### config.mk
export PLATFORM = asap7
export DESIGN_NAME = uart_cmd_wrapper
export DESIGN_NICKNAME = d
export VERILOG_FILES = /design/src/rtl/uart_cmd_pkg.sv /design/src/rtl/uart_trx.sv /design/src/rtl/uart_cmd_wrapper.sv
export SDC_FILE = /design/constraint.sdc
export NUM_CORES = 1
export LEC_CHECK = 0
export BUFFER_PORTS_ARGS = -buffer_cell BUFx2_ASAP7_75t_R
export CAP_MARGIN = 20
export CORE_MARGIN = 0.5
export CORE_UTILIZATION = 45
export CORNER = BC
export CTS_CLUSTER_DIAMETER = 25
export CTS_CLUSTER_SIZE = 40
export DETAILED_ROUTE_END_ITERATION = 16
export GPL_ROUTABILITY_DRIVEN = 0
export SKIP_CTS_REPAIR_TIMING = 1
export SYNTH_ARGS = -nofsm -noshare
export SYNTH_HDL_FRONTEND = slang
export SYNTH_HIERARCHICAL = 1
export SYNTH_MINIMUM_KEEP_SIZE = 0
export SYNTH_SLANG_ARGS = --single-unit
### constraint.sdc
# times in ps, capacitances in fF
create_clock -name clk -period 340 [get_ports clk]
set_input_delay 51 -clock clk [delete_from_list [all_inputs] [get_ports clk]]
set_output_delay 51 -clock clk [all_outputs]
set_load 1 [all_outputs]
### src/rtl/uart_cmd_pkg.sv
// Shared RemoteComm definitions: response codes and the state encodings used by
// the UART command wrapper and its bit engines.
package uart_cmd_pkg;

  localparam logic [7:0] POS_ACK = 8'hA5;

  typedef enum logic {ASM_HIGH, ASM_LOW} asm_state_t;

  typedef enum logic [1:0] {RX_IDLE, RX_START, RX_DATA, RX_STOP} rx_state_t;

  typedef enum logic {TX_IDLE, TX_SEND} tx_state_t;

endpackage

### src/rtl/uart_trx.sv
// UART bit engines: independent 8N1 receiver and transmitter sharing one baud divisor.
// The receiver reports a good byte via rx_rdy and a bad stop bit via rx_err.
module uart_trx
  import uart_cmd_pkg::*;
#(
  parameter int BAUD_DIV = 2604
) (
  input  logic       clk,
  input  logic       rst_n,
  input  logic       rx,
  output logic       tx,
  input  logic       send,
  input  logic [7:0] tx_byte,
  output logic       tx_busy,
  output logic       tx_done,
  output logic       rx_rdy,
  output logic [7:0] rx_data,
  output logic       rx_err,
  output logic       rx_active
);

  localparam int BW = $clog2(BAUD_DIV);
  localparam logic [BW-1:0] BAUD_LAST = BW'(BAUD_DIV - 1);
  localparam logic [BW-1:0] BAUD_HALF = BW'(BAUD_DIV / 2 - 1);

  logic            rx_meta, rx_sync, rx_prev;
  rx_state_t       rx_state, rx_nxt;
  logic [BW-1:0]   rx_baud;
  logic [3:0]      rx_bits;
  logic [7:0]      rx_shift;
  logic            rx_fall, rx_tick;

  tx_state_t       tx_state, tx_nxt;
  logic [BW-1:0]   tx_baud;
  logic [3:0]      tx_bits;
  logic [9:0]      tx_shift;
  logic            tx_tick, tx_last;

  // Sync chain presets high so reset never looks like a start bit
  always_ff @(posedge clk or negedge rst_n) begin
    if (!rst_n) begin
      rx_meta <= 1'b1;
      rx_sync <= 1'b1;
      rx_prev <= 1'b1;
    end else begin
      rx_meta <= rx;
      rx_sync <= rx_meta;
      rx_prev <= rx_sync;
    end
  end

  assign rx_fall   = rx_prev & ~rx_sync;
  assign rx_tick   = (rx_state == RX_START) ? (rx_baud == BAUD_HALF) : (rx_baud == BAUD_LAST);
  assign rx_data   = rx_shift;
  assign rx_active = (rx_state != RX_IDLE);

  always_ff @(posedge clk or negedge rst_n) begin
    if (!rst_n) rx_state <= RX_IDLE;
    else        rx_state <= rx_nxt;
  end

  always_comb begin
    rx_nxt = rx_state;
    rx_rdy = 1'b0;
    rx_err = 1'b0;
    case (rx_state)
      RX_IDLE:  if (rx_fall) rx_nxt = RX_START;
      RX_START: if (rx_tick) rx_nxt = rx_sync ? RX_IDLE : RX_DATA;
      RX_DATA:  if (rx_tick && rx_bits == 4'd7) rx_nxt = RX_STOP;
      RX_STOP: begin
        if (rx_tick) begin
          rx_nxt = RX_IDLE;
          rx_rdy = rx_sync;
          rx_err = ~rx_sync;
        end
      end
      default:  rx_nxt = RX_IDLE;
    endcase
  end

  always_ff @(posedge clk or negedge rst_n) begin
    if (!rst_n) begin
      rx_baud  <= '0;
      rx_bits  <= '0;
      rx_shift <= '0;
    end else begin
      if (rx_state == RX_IDLE || rx_tick) rx_baud <= '0;
      else                                rx_baud <= rx_baud + 1'b1;
      if (rx_state != RX_DATA) rx_bits <= '0;
      else if (rx_tick)        rx_bits <= rx_bits + 1'b1;
      if (rx_state == RX_DATA && rx_tick) rx_shift <= {rx_sync, rx_shift[7:1]};
    end
  end

  // Transmit frame is held as {stop, data, start} and shifted out LSB first
  assign tx_tick = (tx_baud == BAUD_LAST);
  assign tx_last = tx_tick && (tx_bits == 4'd9);
  assign tx_busy = (tx_state == TX_SEND);
  assign tx      = (tx_state == TX_IDLE) | tx_shift[0];

  always_ff @(posedge clk or negedge rst_n) begin
    if (!rst_n) tx_state <= TX_IDLE;
    else        tx_state <= tx_nxt;
  end

  always_comb begin
    tx_nxt = tx_state;
    case (tx_state)
      TX_IDLE: if (send)    tx_nxt = TX_SEND;
      TX_SEND: if (tx_last) tx_nxt = TX_IDLE;
      default:              tx_nxt = TX_IDLE;
    endcase
  end

  always_ff @(posedge clk or negedge rst_n) begin
    if (!rst_n) begin
      tx_baud  <= '0;
      tx_bits  <= '0;
      tx_shift <= '1;
      tx_done  <= 1'b0;
    end else begin
      tx_done <= (tx_state == TX_SEND) && tx_last;
      if (tx_state == TX_IDLE) begin
        tx_baud <= '0;
        tx_bits <= '0;
        if (send) tx_shift <= {1'b1, tx_byte, 1'b0};
      end else if (tx_tick) begin
        tx_baud  <= '0;
        tx_bits  <= tx_bits + 1'b1;
        tx_shift <= {1'b1, tx_shift[9:1]};
      end else begin
        tx_baud <= tx_baud + 1'b1;
      end
    end
  end

endmodule

### src/rtl/uart_cmd_wrapper.sv
// RemoteComm responder: pairs received bytes (high first) into 16-bit commands for
// cmd_proc and sends single-byte responses back on TX.
module uart_cmd_wrapper
  import uart_cmd_pkg::*;
#(
  parameter int BAUD_DIV = 2604,
  parameter int GAP_TO   = 500000
) (
  input  logic        clk,
  input  logic        rst_n,
  input  logic        RX,
  output logic        TX,
  input  logic        clr_cmd_rdy,
  output logic [15:0] cmd,
  output logic        cmd_rdy,
  input  logic        send_resp,
  input  logic [7:0]  resp,
  output logic        tx_busy,
  output logic        tx_done,
  output logic        frm_err
);

  localparam int GW = $clog2(GAP_TO + 1);
  localparam logic [GW-1:0] GAP_LAST = GW'(GAP_TO);

  logic       rx_rdy, rx_err, rx_active;
  logic [7:0] rx_data;
  logic [7:0] high_byte;
  logic [GW-1:0] gap_cnt;
  logic       gap_timeout;
  asm_state_t asm_state, asm_nxt;

  uart_trx #(.BAUD_DIV(BAUD_DIV)) u_trx (
    .clk       (clk),
    .rst_n     (rst_n),
    .rx        (RX),
    .tx        (TX),
    .send      (send_resp),
    .tx_byte   (resp),
    .tx_busy   (tx_busy),
    .tx_done   (tx_done),
    .rx_rdy    (rx_rdy),
    .rx_data   (rx_data),
    .rx_err    (rx_err),
    .rx_active (rx_active)
  );

  // Gap only runs while waiting for the low byte's start bit
  assign gap_timeout = (asm_state == ASM_LOW) && !rx_active && (gap_cnt == GAP_LAST);

  always_ff @(posedge clk or negedge rst_n) begin
    if (!rst_n) asm_state <= ASM_HIGH;
    else        asm_state <= asm_nxt;
  end

  always_comb begin
    asm_nxt = asm_state;
    case (asm_state)
      ASM_HIGH: if (rx_rdy) asm_nxt = ASM_LOW;
      ASM_LOW:  if (rx_rdy || rx_err || gap_timeout) asm_nxt = ASM_HIGH;
      default:  asm_nxt = ASM_HIGH;
    endcase
  end

  // A completing low byte beats a coincident clr_cmd_rdy
  always_ff @(posedge clk or negedge rst_n) begin
    if (!rst_n) begin
      gap_cnt   <= '0;
      high_byte <= '0;
      cmd       <= '0;
      cmd_rdy   <= 1'b0;
      frm_err   <= 1'b0;
    end else begin
      if (asm_state == ASM_LOW && !rx_active && !gap_timeout) gap_cnt <= gap_cnt + 1'b1;
      else                                                    gap_cnt <= '0;
      if (asm_state == ASM_HIGH && rx_rdy) high_byte <= rx_data;
      if (asm_state == ASM_LOW && rx_rdy)  cmd <= {high_byte, rx_data};
      if (asm_state == ASM_LOW && rx_rdy)       cmd_rdy <= 1'b1;
      else if (asm_state == ASM_HIGH && rx_rdy) cmd_rdy <= 1'b0;
      else if (clr_cmd_rdy)                     cmd_rdy <= 1'b0;
      frm_err <= rx_err | gap_timeout;
    end
  end

endmodule

# After elaboration in Yosys (flattened, before gate mapping)
# Index checks and enable logic that the tools add are counted.
[op_classes]
eq_ne = 15
mux = 31
n_addsub = 5
reduce_logical = 21
bitwise = 6
[op_table]
columns = ["cell", "n"]
rows = [
  ["$mux W12", 3],
  ["$mux W10", 3],
  ["$add A12 B1 Y12 const B", 2],
  ["$eq A12 B12 Y1 const B", 2],
  ["$add A19 B1 Y19 const B", 1],
  ["$eq A19 B19 Y1 const B", 1],
  ["$mux W19", 1],
  ["$mux W4", 4],
  ["$eq A12 B11 Y1 const B", 1],
  ["$mux W1", 12],
  ["$mux W2", 5],
  ["$logic_and A1 B1 Y1", 9],
  ["$add A4 B1 Y4 const B", 2],
  ["$ne A2 B1 Y1 const B", 4],
  ["$pmux W2 S4", 1],
  ["$reduce_bool A2 Y1", 3],
  ["$eq A2 B2 Y1 const B", 2],
  ["$eq A4 B3 Y1 const B", 1],
  ["$eq A4 B4 Y1 const B", 1],
  ["$ne A2 B2 Y1 const B", 2],
  ["$pmux W1 S2", 2],
  ["$reduce_and A4 Y1", 1],
  ["$logic_or A1 B1 Y1", 3],
  ["$not A1 Y1", 3],
  ["7 further kinds", 9],
]
[totals]
out_inout_bits = 21
word_cells = 96
reg_bits = 103
in_bits = 13

# Longest topological paths before layout
# Gate-level depths: netlist of the first run.
[logic_depth]
word_depth = 8
depth_mapped = 10
mapped_depth_nobuf = 8

# Hierarchy
# The synthesis of the first run kept the hierarchy.
[modules_own_cells]
columns = ["module", "seq_area_each_um2", "n_inst", "cells_each", "area_per_inst_um2"]
rows = [
  ["uart_trx", 21.228, 1, 276, 41.232],
  ["uart_cmd_wrapper", 17.438, 1, 195, 30.880],
]

# Least setup slack after synthesis of the first run
# Ideal clock, no wire load.
[synth_timing]
path_type = "register -> register"
startpoint = "register u_trx.rx_state[1]"
endpoint = "register cmd_rdy"
path_buffers = 2
required_ps = 324.7
stages_incl_launch_ff = 10
setup_slack_ps = 67.8
setup_ps = 15.3
arrival_ps = 256.9
synth_period_minus_slack_ps = 272.2
cell_sequence = "DFFASRHQNx1 INVx1 OR4x1 OR4x1 NAND2x1 AND4x1 BUFx2 NAND2x1 BUFx2 NAND2x1"
[synth_via]
elab_chain_cells = 7
word_cells_on_any_way = 10
cone_classes = "eq/ne: 2; mux: 5; reduce/logical: 3"
[synth_rtl]
columns = ["item", "line", "source"]
rows = [
  ["from (decl)", "uart_trx.sv:27", "rx_state_t rx_state, rx_nxt;"],
  ["from (signal assigned)", "uart_trx.sv:59", "else rx_state <= rx_nxt;"],
  ["$eq A2 B1 Y1", "uart_trx.sv:53", "assign rx_tick = (rx_state == RX_START) ? (rx_baud == BAUD_HALF) : (rx_baud == BAUD_LAST);"],
  ["$mux W1", "uart_trx.sv:53", ""],
  ["$mux W1", "uart_trx.sv:71", "if (rx_tick) begin"],
  ["$mux W1 *", "uart_trx.sv:66", "case (rx_state)"],
  ["net rx_rdy", "uart_cmd_wrapper.sv:26", "logic rx_rdy, rx_err, rx_active;"],
  ["$logic_and A1 B1 Y1", "uart_cmd_wrapper.sv:79", "else if (asm_state == ASM_HIGH && rx_rdy) cmd_rdy <= 1'b0;"],
  ["$mux W1", "uart_cmd_wrapper.sv:79", ""],
  ["$mux W1", "uart_cmd_wrapper.sv:78", "if (asm_state == ASM_LOW && rx_rdy) cmd_rdy <= 1'b1;"],
  ["to (signal assigned)", "uart_cmd_wrapper.sv:78", ""],
  ["to (signal assigned)", "uart_cmd_wrapper.sv:79", ""],
  ["to (signal assigned)", "uart_cmd_wrapper.sv:80", "else if (clr_cmd_rdy) cmd_rdy <= 1'b0;"],
  ["to (decl)", "uart_cmd_wrapper.sv:15", "output logic cmd_rdy,"],
]
# The timed path passes the listed nets; every way through them passes the cells marked *.
# A chain may end at the register's enable or synchronous reset.

# Worst setup path in the final report of the first run
[layout_timing]
startpoint = "register u_trx.rx_state[1]"
endpoint = "register high_byte[4]"
[layout_via]
elab_chain_cells = 5
word_cells_on_any_way = 6
cone_classes = "eq/ne: 2; mux: 3; reduce/logical: 1"
[layout_rtl]
columns = ["item", "line", "source"]
rows = [
  ["$eq A2 B1 Y1", "uart_trx.sv:53", ""],
  ["$mux W1", "uart_trx.sv:53", ""],
  ["$mux W1", "uart_trx.sv:71", ""],
  ["$mux W1 *", "uart_trx.sv:66", ""],
  ["net rx_rdy", "uart_cmd_wrapper.sv:26", ""],
  ["$logic_and A1 B1 Y1 *", "uart_cmd_wrapper.sv:76", "if (asm_state == ASM_HIGH && rx_rdy) high_byte <= rx_data;"],
  ["to (signal assigned)", "uart_cmd_wrapper.sv:76", ""],
  ["to (decl)", "uart_cmd_wrapper.sv:28", "logic [7:0] high_byte;"],
]
# Marks and branches as above.

==> results of run 1 <==
[critical path, stage by stage, from the launching register on]
cell and delay [ps]:
DFFASRHQNx1 57, INVx1 30, OR4x1 31, OR4x1 28, NAND2x1 11, AND4x1 35, NAND2x1 43, NAND2x1 20
OA21x2 18
[sequential cells by signal (all words and copies together), names as in the netlist]
register and count:
u_trx/tx_shift 9, u_trx/rx_prev 1, u_trx/tx_baud 12, u_trx/tx_bits 4
gap_cnt 19, u_trx/rx_state 2, u_trx/rx_bits 4, cmd_rdy 1
u_trx/tx_busy 1, u_trx/rx_sync 1, u_trx/tx_done 1, u_trx/rx_data 8
high_byte 8, cmd 16, frm_err 1, u_trx/rx_baud 12
u_trx/rx_meta 1, asm_state 1
[layout by cell type (no fill, tap or decap), drive strengths merged]
cell type	netlist	routed
DFFASRHQN	102	102
TIEHI	2	102
INV	57	59
BUF	17	52
AND3	49	49
NAND2	47	47
OR3	26	26
OA21	26	26
OR4	25	25
AND2	19	19
AO21	18	18
OAI21	16	16
NOR2	14	14
XOR2	10	10
OR2	9	9
OR5	8	8
AOI21	8	8
XNOR2	6	6
AND4	3	3
AND5	3	3
AO32	2	2
NOR3	1	1
OA33	1	1
OA211	1	1
OA31	1	1
[cell families (layout without fill, tap and decap cells)]
logic type | Yosys count | count (layout) | synth area share
DFF | 102 | 102 | 0.536
buffers and inverters | 74 | 111 | 0.0540
and+or+nand+nor | 204 | 204 | 0.265
other | 2 | 102 | 0.00121
xor gates and xnor gates | 16 | 16 | 0.0360
AOI/OAI and AO/OA | 73 | 73 | 0.107
[per-layer routing]
| metal | part of all wire | vias up | GRT usage |
|---|---|---|---|
| M2 | 0.41 | 2598 | 0.188 |
| M6 | 0 | 0 | 0 |
| M7 | 0 | - | 0 |
| M3 | 0.51 | 181 | 0.159 |
| M4 | 0.060 | 27 | 0.0253 |
| M1 | - | 1744 | - |
| M5 | 0.020 | 0 | 0.0188 |
[metrics by stage]
step | instances | hold WS (ps)
global route | 700 | 7.37
CTS | 699 | -3.09
floorplan | 571 | 25.2
global placement | 683 | 32.4
finish | 700 | 10.4
detailed placement | 683 | 32.5
[path summary, 6_finish.rpt]
check / startpoint / end / slack, ps / cells after the start
max: u_trx/rx_state[1] / high_byte[4] / 48 / 8
min: RX / u_trx/rx_meta / 10 / 2
max reg2reg: u_trx/rx_state[1] / high_byte[4] / 48 / 8
min reg2reg: u_trx/rx_meta / u_trx/rx_sync / 30 / 1
max in group asynchronous: rst_n / gap_cnt[18] / 233 / 2
min in group asynchronous: rst_n / cmd_rdy / 12 / 1
[power groups by stage]
stage               Clock, mW  Combinational [mW]  Sequential [mW]
CTS                     0.268               0.141            0.386
global route            0.277               0.149            0.389
finish                  0.262               0.141            0.386
global placement            0               0.139            0.395
floorplan                   0               0.140            0.378
detailed placement          0               0.141            0.395
[area by class of cell]
| cell class | count | area (sq um) | area share |
|---|---|---|---|
| Tap cell | 92 | 2.68 | 0.0325 |
| Timing Repair Buffer | 38 | 2.89 | 0.0350 |
| Multi-Input combinational cell | 293 | 29.5 | 0.358 |
| Clock buffer | 14 | 1.60 | 0.0195 |
| Clock inverter | 2 | 0.160 | 0.00195 |
| Sequential cell | 102 | 38.7 | 0.469 |
| Tie cell | 102 | 4.46 | 0.0541 |
| Inverter | 57 | 2.49 | 0.0302 |
==> flow_summary.ini, run 1 <==
[grt]
grt_max_degree = 43
grt_overflow_total = 0
gr-usage-all-layers = 0.0798
grt_pass1_wl_um = 1900
grt_pass1_vias = 4099

[power]
p_switching_mw = 0.262
p_comb_frac = 0.179
p_seq_frac = 0.489
switching_share = 0.332
p_per_area_nw_per_um2 = 9580
p_total_mw = 0.789
p_int_mw = 0.527
power_leakage_nw = 37.1
clkPwrFrac = 0.332
ir_drop_mv = 3.37

[final_layout]
fillers = 802
drive_gt1_frac = 0.209
finalNetCount = 616
utilization = 0.527
postLayoutCellArea_sq_um = 82.4
n_antenna_cell = 0
area_delta_synth_final_pct = 14.3

[timing]
clock_skew_ps = 3.88
fin_ws_ps = 47.9
max_freq_mhz = 3420
slew_violations = 0
layout_min_cycle_time_ps = 292
setup_viol = 0
fin_tns_setup_ps = 0
final-hold-violation-count = 0
rsz0062_at_grt = false
maxSlewHeadroom = 0.601
worstMarginPinSlew_ps = 128
finalCritPeriodShare = 0.859

[detailed_routing]
wl_per_cell_um = 1.61
drc = 0
wirelength_um = 1130
m2Wirelength_um = 465
antenna_left = 0
drt_pre_antenna_iters = 3
vias_per_cell = 6.50
drt_iter0_drc = 83
wl_m3_um = 572
dr_wl_m4_um = 68
num_vias = 4550

[clocking]
cts_max_level = 3
cts_inserted_buffers = 9
numClockSinks = 102
cts-root-buf = BUFx4
cts_tree = built
clock_path_buffers = 2
clk_pin_slew_worst_paths_ps = 22
insertion_delay_ps = 50

[floorplan]
start_util = 0.461
rows = 46
die_area_sq_um = 187
fp.coreArea_sq_um = 156
io_pins = 34
die_x_um = 13.7
die_h_um = 13.7

[yosys]
ys_top_cells_by_area = DFFASRHQNx1 (54%), AND3x1 (5.9%), NAND2x1 (5.7%)
synth_cells = 471
synth_flop_cell = DFFASRHQNx1
syn_area_sq_um = 72.1
synth.top_cell.area_share = 0.536
yosys.area.top_type = DFFASRHQNx1
avgSynthCellArea_sq_um = 0.153
yosys-top-cells-count = DFFASRHQNx1 (102), INVx1 (57), AND3x1 (49), NAND2x1 (47)
yosysUniqueCellTypes = 30
synth-async-reset-ratio = 1.00
ys_seq_area_frac = 0.536
ys_ff_latch = 102
yosys_warnings = 33
synth_most_common_cell = DFFASRHQNx1

[place]
placed_area_sq_um = 80.6
place_worst_setup_slack_ps = 56.2
dpl.hpwl_um = 770
io_buffer_count = 33

[worst_setup_path]
critical_path.max_fanout = 17
arrival_ps = 328
start_kind = flop
crit_path_end_kind = flop
crit_type = reg2reg
required_ps = 376

[worst_hold_path]
min-delay-path-class = in2reg

[run]
cap_violations = 0

[run_status]
status = finished, final reports clean
Note: power is estimated with default switching activity, not from simulation.
==> inputs of run 2 (changes only) <==
--- a/config.mk
+++ b/config.mk
@@ -8,12 +8,13 @@
 export BUFFER_PORTS_ARGS = -buffer_cell BUFx2_ASAP7_75t_R
 export CAP_MARGIN = 20
 export CORE_MARGIN = 0.5
-export CORE_UTILIZATION = 45
+export CORE_UTILIZATION = 61
 export CORNER = BC
 export CTS_CLUSTER_DIAMETER = 25
 export CTS_CLUSTER_SIZE = 40
 export DETAILED_ROUTE_END_ITERATION = 16
 export GPL_ROUTABILITY_DRIVEN = 0
+export PLACE_DENSITY = 0.82
 export SKIP_CTS_REPAIR_TIMING = 1
 export SYNTH_ARGS = -nofsm -noshare
 export SYNTH_HDL_FRONTEND = slang
==> flow_summary.ini, run 2 (synthesis gave the netlist of run 1 again) <==
[run]
cap_violations = 0

[grt]
grt_max_degree = 47
grt_pass1_wl_um = 1850
grt_pass1_vias = 4259
grt_overflow_total = 0
gr-usage-all-layers = 0.101

[final_layout]
layout_common_cells = DFFASRHQNx1 (102), TIEHIx1 (102), INVx1 (57)
fillers = 558
largestRegisters = gap_cnt: 19 flops, cmd: 16 flops
area_delta_synth_final_pct = 13.8
largest_register_ff_count = 19
fin_cells = 689
utilization = 0.704
largest-register = gap_cnt
n_antenna_cell = 0
finalNetCount = 618
drive_gt1_frac = 0.210

[detailed_routing]
vias_per_cell = 6.67
wl_per_cell_um = 1.56
drt_iter0_drc = 106
num_vias = 4598
drt_pre_antenna_iters = 4
drc = 0
antenna_left = 0
wirelength_um = 1080

[floorplan]
die_x_um = 11.9
rows = 40
io_pins = 34
start_util = 0.618
die_area_sq_um = 141
die_h_um = 11.9
fp.coreArea_sq_um = 117

[timing]
fin_tns_setup_ps = 0
setup_viol = 0
rsz0062_at_grt = false
maxSlewHeadroom = 0.415
max_freq_mhz = 3460
clock_skew_ps = 2.99
slew_violations = 0
layout_min_cycle_time_ps = 289
worstMarginPinSlew_ps = 187
final-hold-violation-count = 0
finalCritPeriodShare = 0.850

[worst_setup_path]
slowest_delay_ps = 57
crit_path_end_kind = flop
arrival_ps = 324
critical_path.max_fanout = 17
crit_type = reg2reg
cpMostUsedCell = NAND2x1
start_kind = flop
required_ps = 375
crit_path_top_delay_cell = DFFASRHQNx1
path_cells = INVx1 -> OR4x1 -> OR4x1 -> NAND2x1 -> AND4x1 -> NAND2x1 -> NAND2x1 -> OA21x2
cp_num_buf_inv = 1
critical-path-top-delay-family = simple AND/OR/NAND/NOR gates
r2r_slack_ps = 51

[clocking]
cts_tree = built
cts_max_level = 3
cts-root-buf = BUFx4
insertion_delay_ps = 49
cts_inserted_buffers = 9
clock_path_buffers = 2
clk_pin_slew_worst_paths_ps = 20
numClockSinks = 102

[place]
dpl.hpwl_um = 769
io_buffer_count = 33
place_inst = 673

[power]
p_per_area_nw_per_um2 = 9490
power_leakage_nw = 37.0
ir_drop_mv = 5.16

[run_status]
status = finished, final reports clean

[worst_hold_path]
min-delay-path-class = in2reg
==> run 2: changes by cell type in the layout (fill, tap and decap cells not counted), sizes merged <==
cell / previous run / this run
INV: 59 / 60
==> run 2: layout make-up <==
type | instances | area (sq um) | share of cell area
repair buffers | 40 | 3.00 | 0.0366
well taps | 80 | 2.33 | 0.0284
flip-flops and latches | 102 | 38.7 | 0.471
tie cells | 102 | 4.46 | 0.0544
clock inverters | 3 | 0.219 | 0.00266
inverters | 57 | 2.49 | 0.0304
clock buffers | 12 | 1.44 | 0.0176
multi-input cells | 293 | 29.5 | 0.359
==> run 2: final timing paths <==
kind	startpoint	to	cells past startpoint
max	u_trx/rx_state[1]	high_byte[2]	8
min	RX	u_trx/rx_meta	2
max reg2reg	u_trx/rx_state[1]	high_byte[2]	8
min reg2reg	u_trx/rx_meta	u_trx/rx_sync	1
max in group asynchronous	rst_n	u_trx/tx_bits[0]	2
min in group asynchronous	rst_n	u_trx/rx_baud[6]	1
==> run 2: layer usage <==
layer  GRT usage  up-vias  wire (um)
M1             -     1748          -
M2         0.243     2565        401
M3         0.203      248        559
M4        0.0192       37         86
M5        0.0358        0         27
M6             0        0          0
M7             0        -          0
==> run 2: per-stage QoR <==
step / total power [mW] / setup WS [ps] / area, sq um / hold WS, ps
floorplan: 0.518 / 67.8 / 76.5 / 25.2
global placement: 0.533 / 66.2 / 80.4 / 31.3
detailed placement: 0.537 / 58.6 / 80.4 / 31.9
CTS: 0.779 / 53.1 / 82.0 / -2.15
global route: 0.804 / 44.6 / 82.1 / 7.72
finish: 0.779 / 51.0 / 82.1 / 11.0
==> run 2: where the power goes <==
group          internal (mW)  switching (mW)
Sequential             0.332          0.0552
Combinational         0.0785          0.0632
Clock                  0.108           0.142
==> inputs of run 3 (changes only) <==
==> constraint.sdc (replaced) <==
# times in ps, capacitances in fF
create_clock -name clk -period 340 [get_ports clk]
set_input_delay 34 -clock clk [delete_from_list [all_inputs] [get_ports clk]]
set_output_delay 34 -clock clk [all_outputs]
set_load 1 [all_outputs]
==> flow_summary.ini, run 3 (synthesis gave the netlist of run 1 again) <==
[final_layout]
area_delta_synth_final_pct = 14.2
layout_common_cells = DFFASRHQNx1 (102), TIEHIx1 (102), INVx1 (57)
utilization = 0.706
largestRegisters = gap_cnt: 19 flops, cmd: 16 flops
drive_gt1_frac = 0.210
fillers = 586
finalNetCount = 618
largest_register_ff_count = 19
largest-register = gap_cnt
n_antenna_cell = 0

[power]
power_leakage_nw = 37.3
p_per_area_nw_per_um2 = 9830
ir_drop_mv = 5.75
p_total_mw = 0.809

[timing]
maxSlewHeadroom = 0.405
setup_viol = 0
rsz0062_at_grt = false
max_freq_mhz = 3470
fin_tns_setup_ps = 0
finalCritPeriodShare = 0.848
final-hold-violation-count = 0
layout_min_cycle_time_ps = 288
clock_skew_ps = 3.87
slew_violations = 0
worstMarginPinSlew_ps = 191
fin_ws_ps = 51.6
hold-worst-slack_ps = 4.10

[clocking]
insertion_delay_ps = 50
cts_tree = built
clock_path_buffers = 2
cts-root-buf = BUFx4
clk_pin_slew_worst_paths_ps = 22
cts_max_level = 3
cts_inserted_buffers = 9
numClockSinks = 102

[detailed_routing]
top_layer = M5
num_vias = 4497
drt_pre_antenna_iters = 3
vias_per_cell = 6.53
drc = 0
dr_wl_m4_um = 70
antenna_left = 0
wirelength_um = 1080
drt_iter0_drc = 98
wl_m3_um = 576
m2Wirelength_um = 399
wl_per_cell_um = 1.57

[run_status]
status = finished, final reports clean

[worst_setup_path]
start_kind = flop
crit_path_end_kind = flop
path_cells = INVx1 -> OR4x1 -> OR4x1 -> NAND2x1 -> AND4x1 -> NAND2x1 -> NAND2x1 -> OA21x2
critical-path-top-delay-family = simple AND/OR/NAND/NOR gates
slowest_delay_ps = 56
crit_path_top_delay_cell = DFFASRHQNx1
arrival_ps = 325
crit_type = reg2reg
cp_num_buf_inv = 1
cpMostUsedCell = NAND2x1
r2r_slack_ps = 52
required_ps = 376
critical_path.max_fanout = 17

[place]
io_buffer_count = 33
place_worst_setup_slack_ps = 59.7
dpl.hpwl_um = 758

[grt]
grt_overflow_total = 0
grt_pass1_vias = 4201
grt_max_degree = 48
gr-usage-all-layers = 0.101
grt_pass1_wl_um = 1850

[floorplan]
die_x_um = 11.9
io_pins = 34
fp.coreArea_sq_um = 117
start_util = 0.618
die_area_sq_um = 141
die_h_um = 11.9
rows = 40

[run]
cap_violations = 0

[worst_hold_path]
min-delay-path-class = in2async
## run 3: changes by cell type in the layout (fill, tap and decap cells not counted)
cell,delta
BUFx6f,+1
INVx5,+2
BUFx3,-4
INVx4,+1
INVx3,-3
BUFx12,+3
BUFx2,+3
BUFx8,-3
## run 3: metrics by stage
step,cells,instance area [sq um]
2_1_floorplan,571,76.5
4_1_cts,685,82.1
5_1_grt,689,82.3
3_3_place_gp,670,80.1
3_5_place_dp,670,80.1
6_report,689,82.3
## run 3: worst paths after layout
path,from,to,cells past startpoint
worst min-delay path,rst_n,u_trx/rx_baud[7],1
worst max register to register,u_trx/rx_state[1],high_byte[4],8
max in group asynchronous,rst_n,u_trx/tx_shift[8],1
min in group clk,RX,u_trx/rx_meta,3
worst max-delay path,u_trx/rx_state[1],high_byte[4],8
worst min register to register,u_trx/rx_meta,u_trx/rx_sync,1
## run 3: layout make-up
| cell class | instances | area, sq um | area share |
|---|---|---|---|
| clock inverter | 3 | 0.292 | 0.00354 |
| inverter | 57 | 2.49 | 0.0303 |
| multi-input combinational | 293 | 29.5 | 0.358 |
| timing repair buffer | 40 | 3.02 | 0.0367 |
| clock buffer | 12 | 1.62 | 0.0197 |
| tie | 102 | 4.46 | 0.0542 |
| tap | 80 | 2.33 | 0.0283 |
| sequential | 102 | 38.7 | 0.470 |
## run 3: per-layer routing
metal,global-route usage,vias up
M3,0.206,207
M2,0.237,2509
M5,0.0397,0
M4,0.0175,34
M1,-,1747
M6,0,0
M7,0,-
## run 3: where the power goes
group	internal [mW]	leakage, nW	total, mW	switching [mW]
registers	0.332	10.6	0.388	0.0560
logic	0.0787	25.1	0.142	0.0630
clock network	0.130	1.60	0.280	0.150
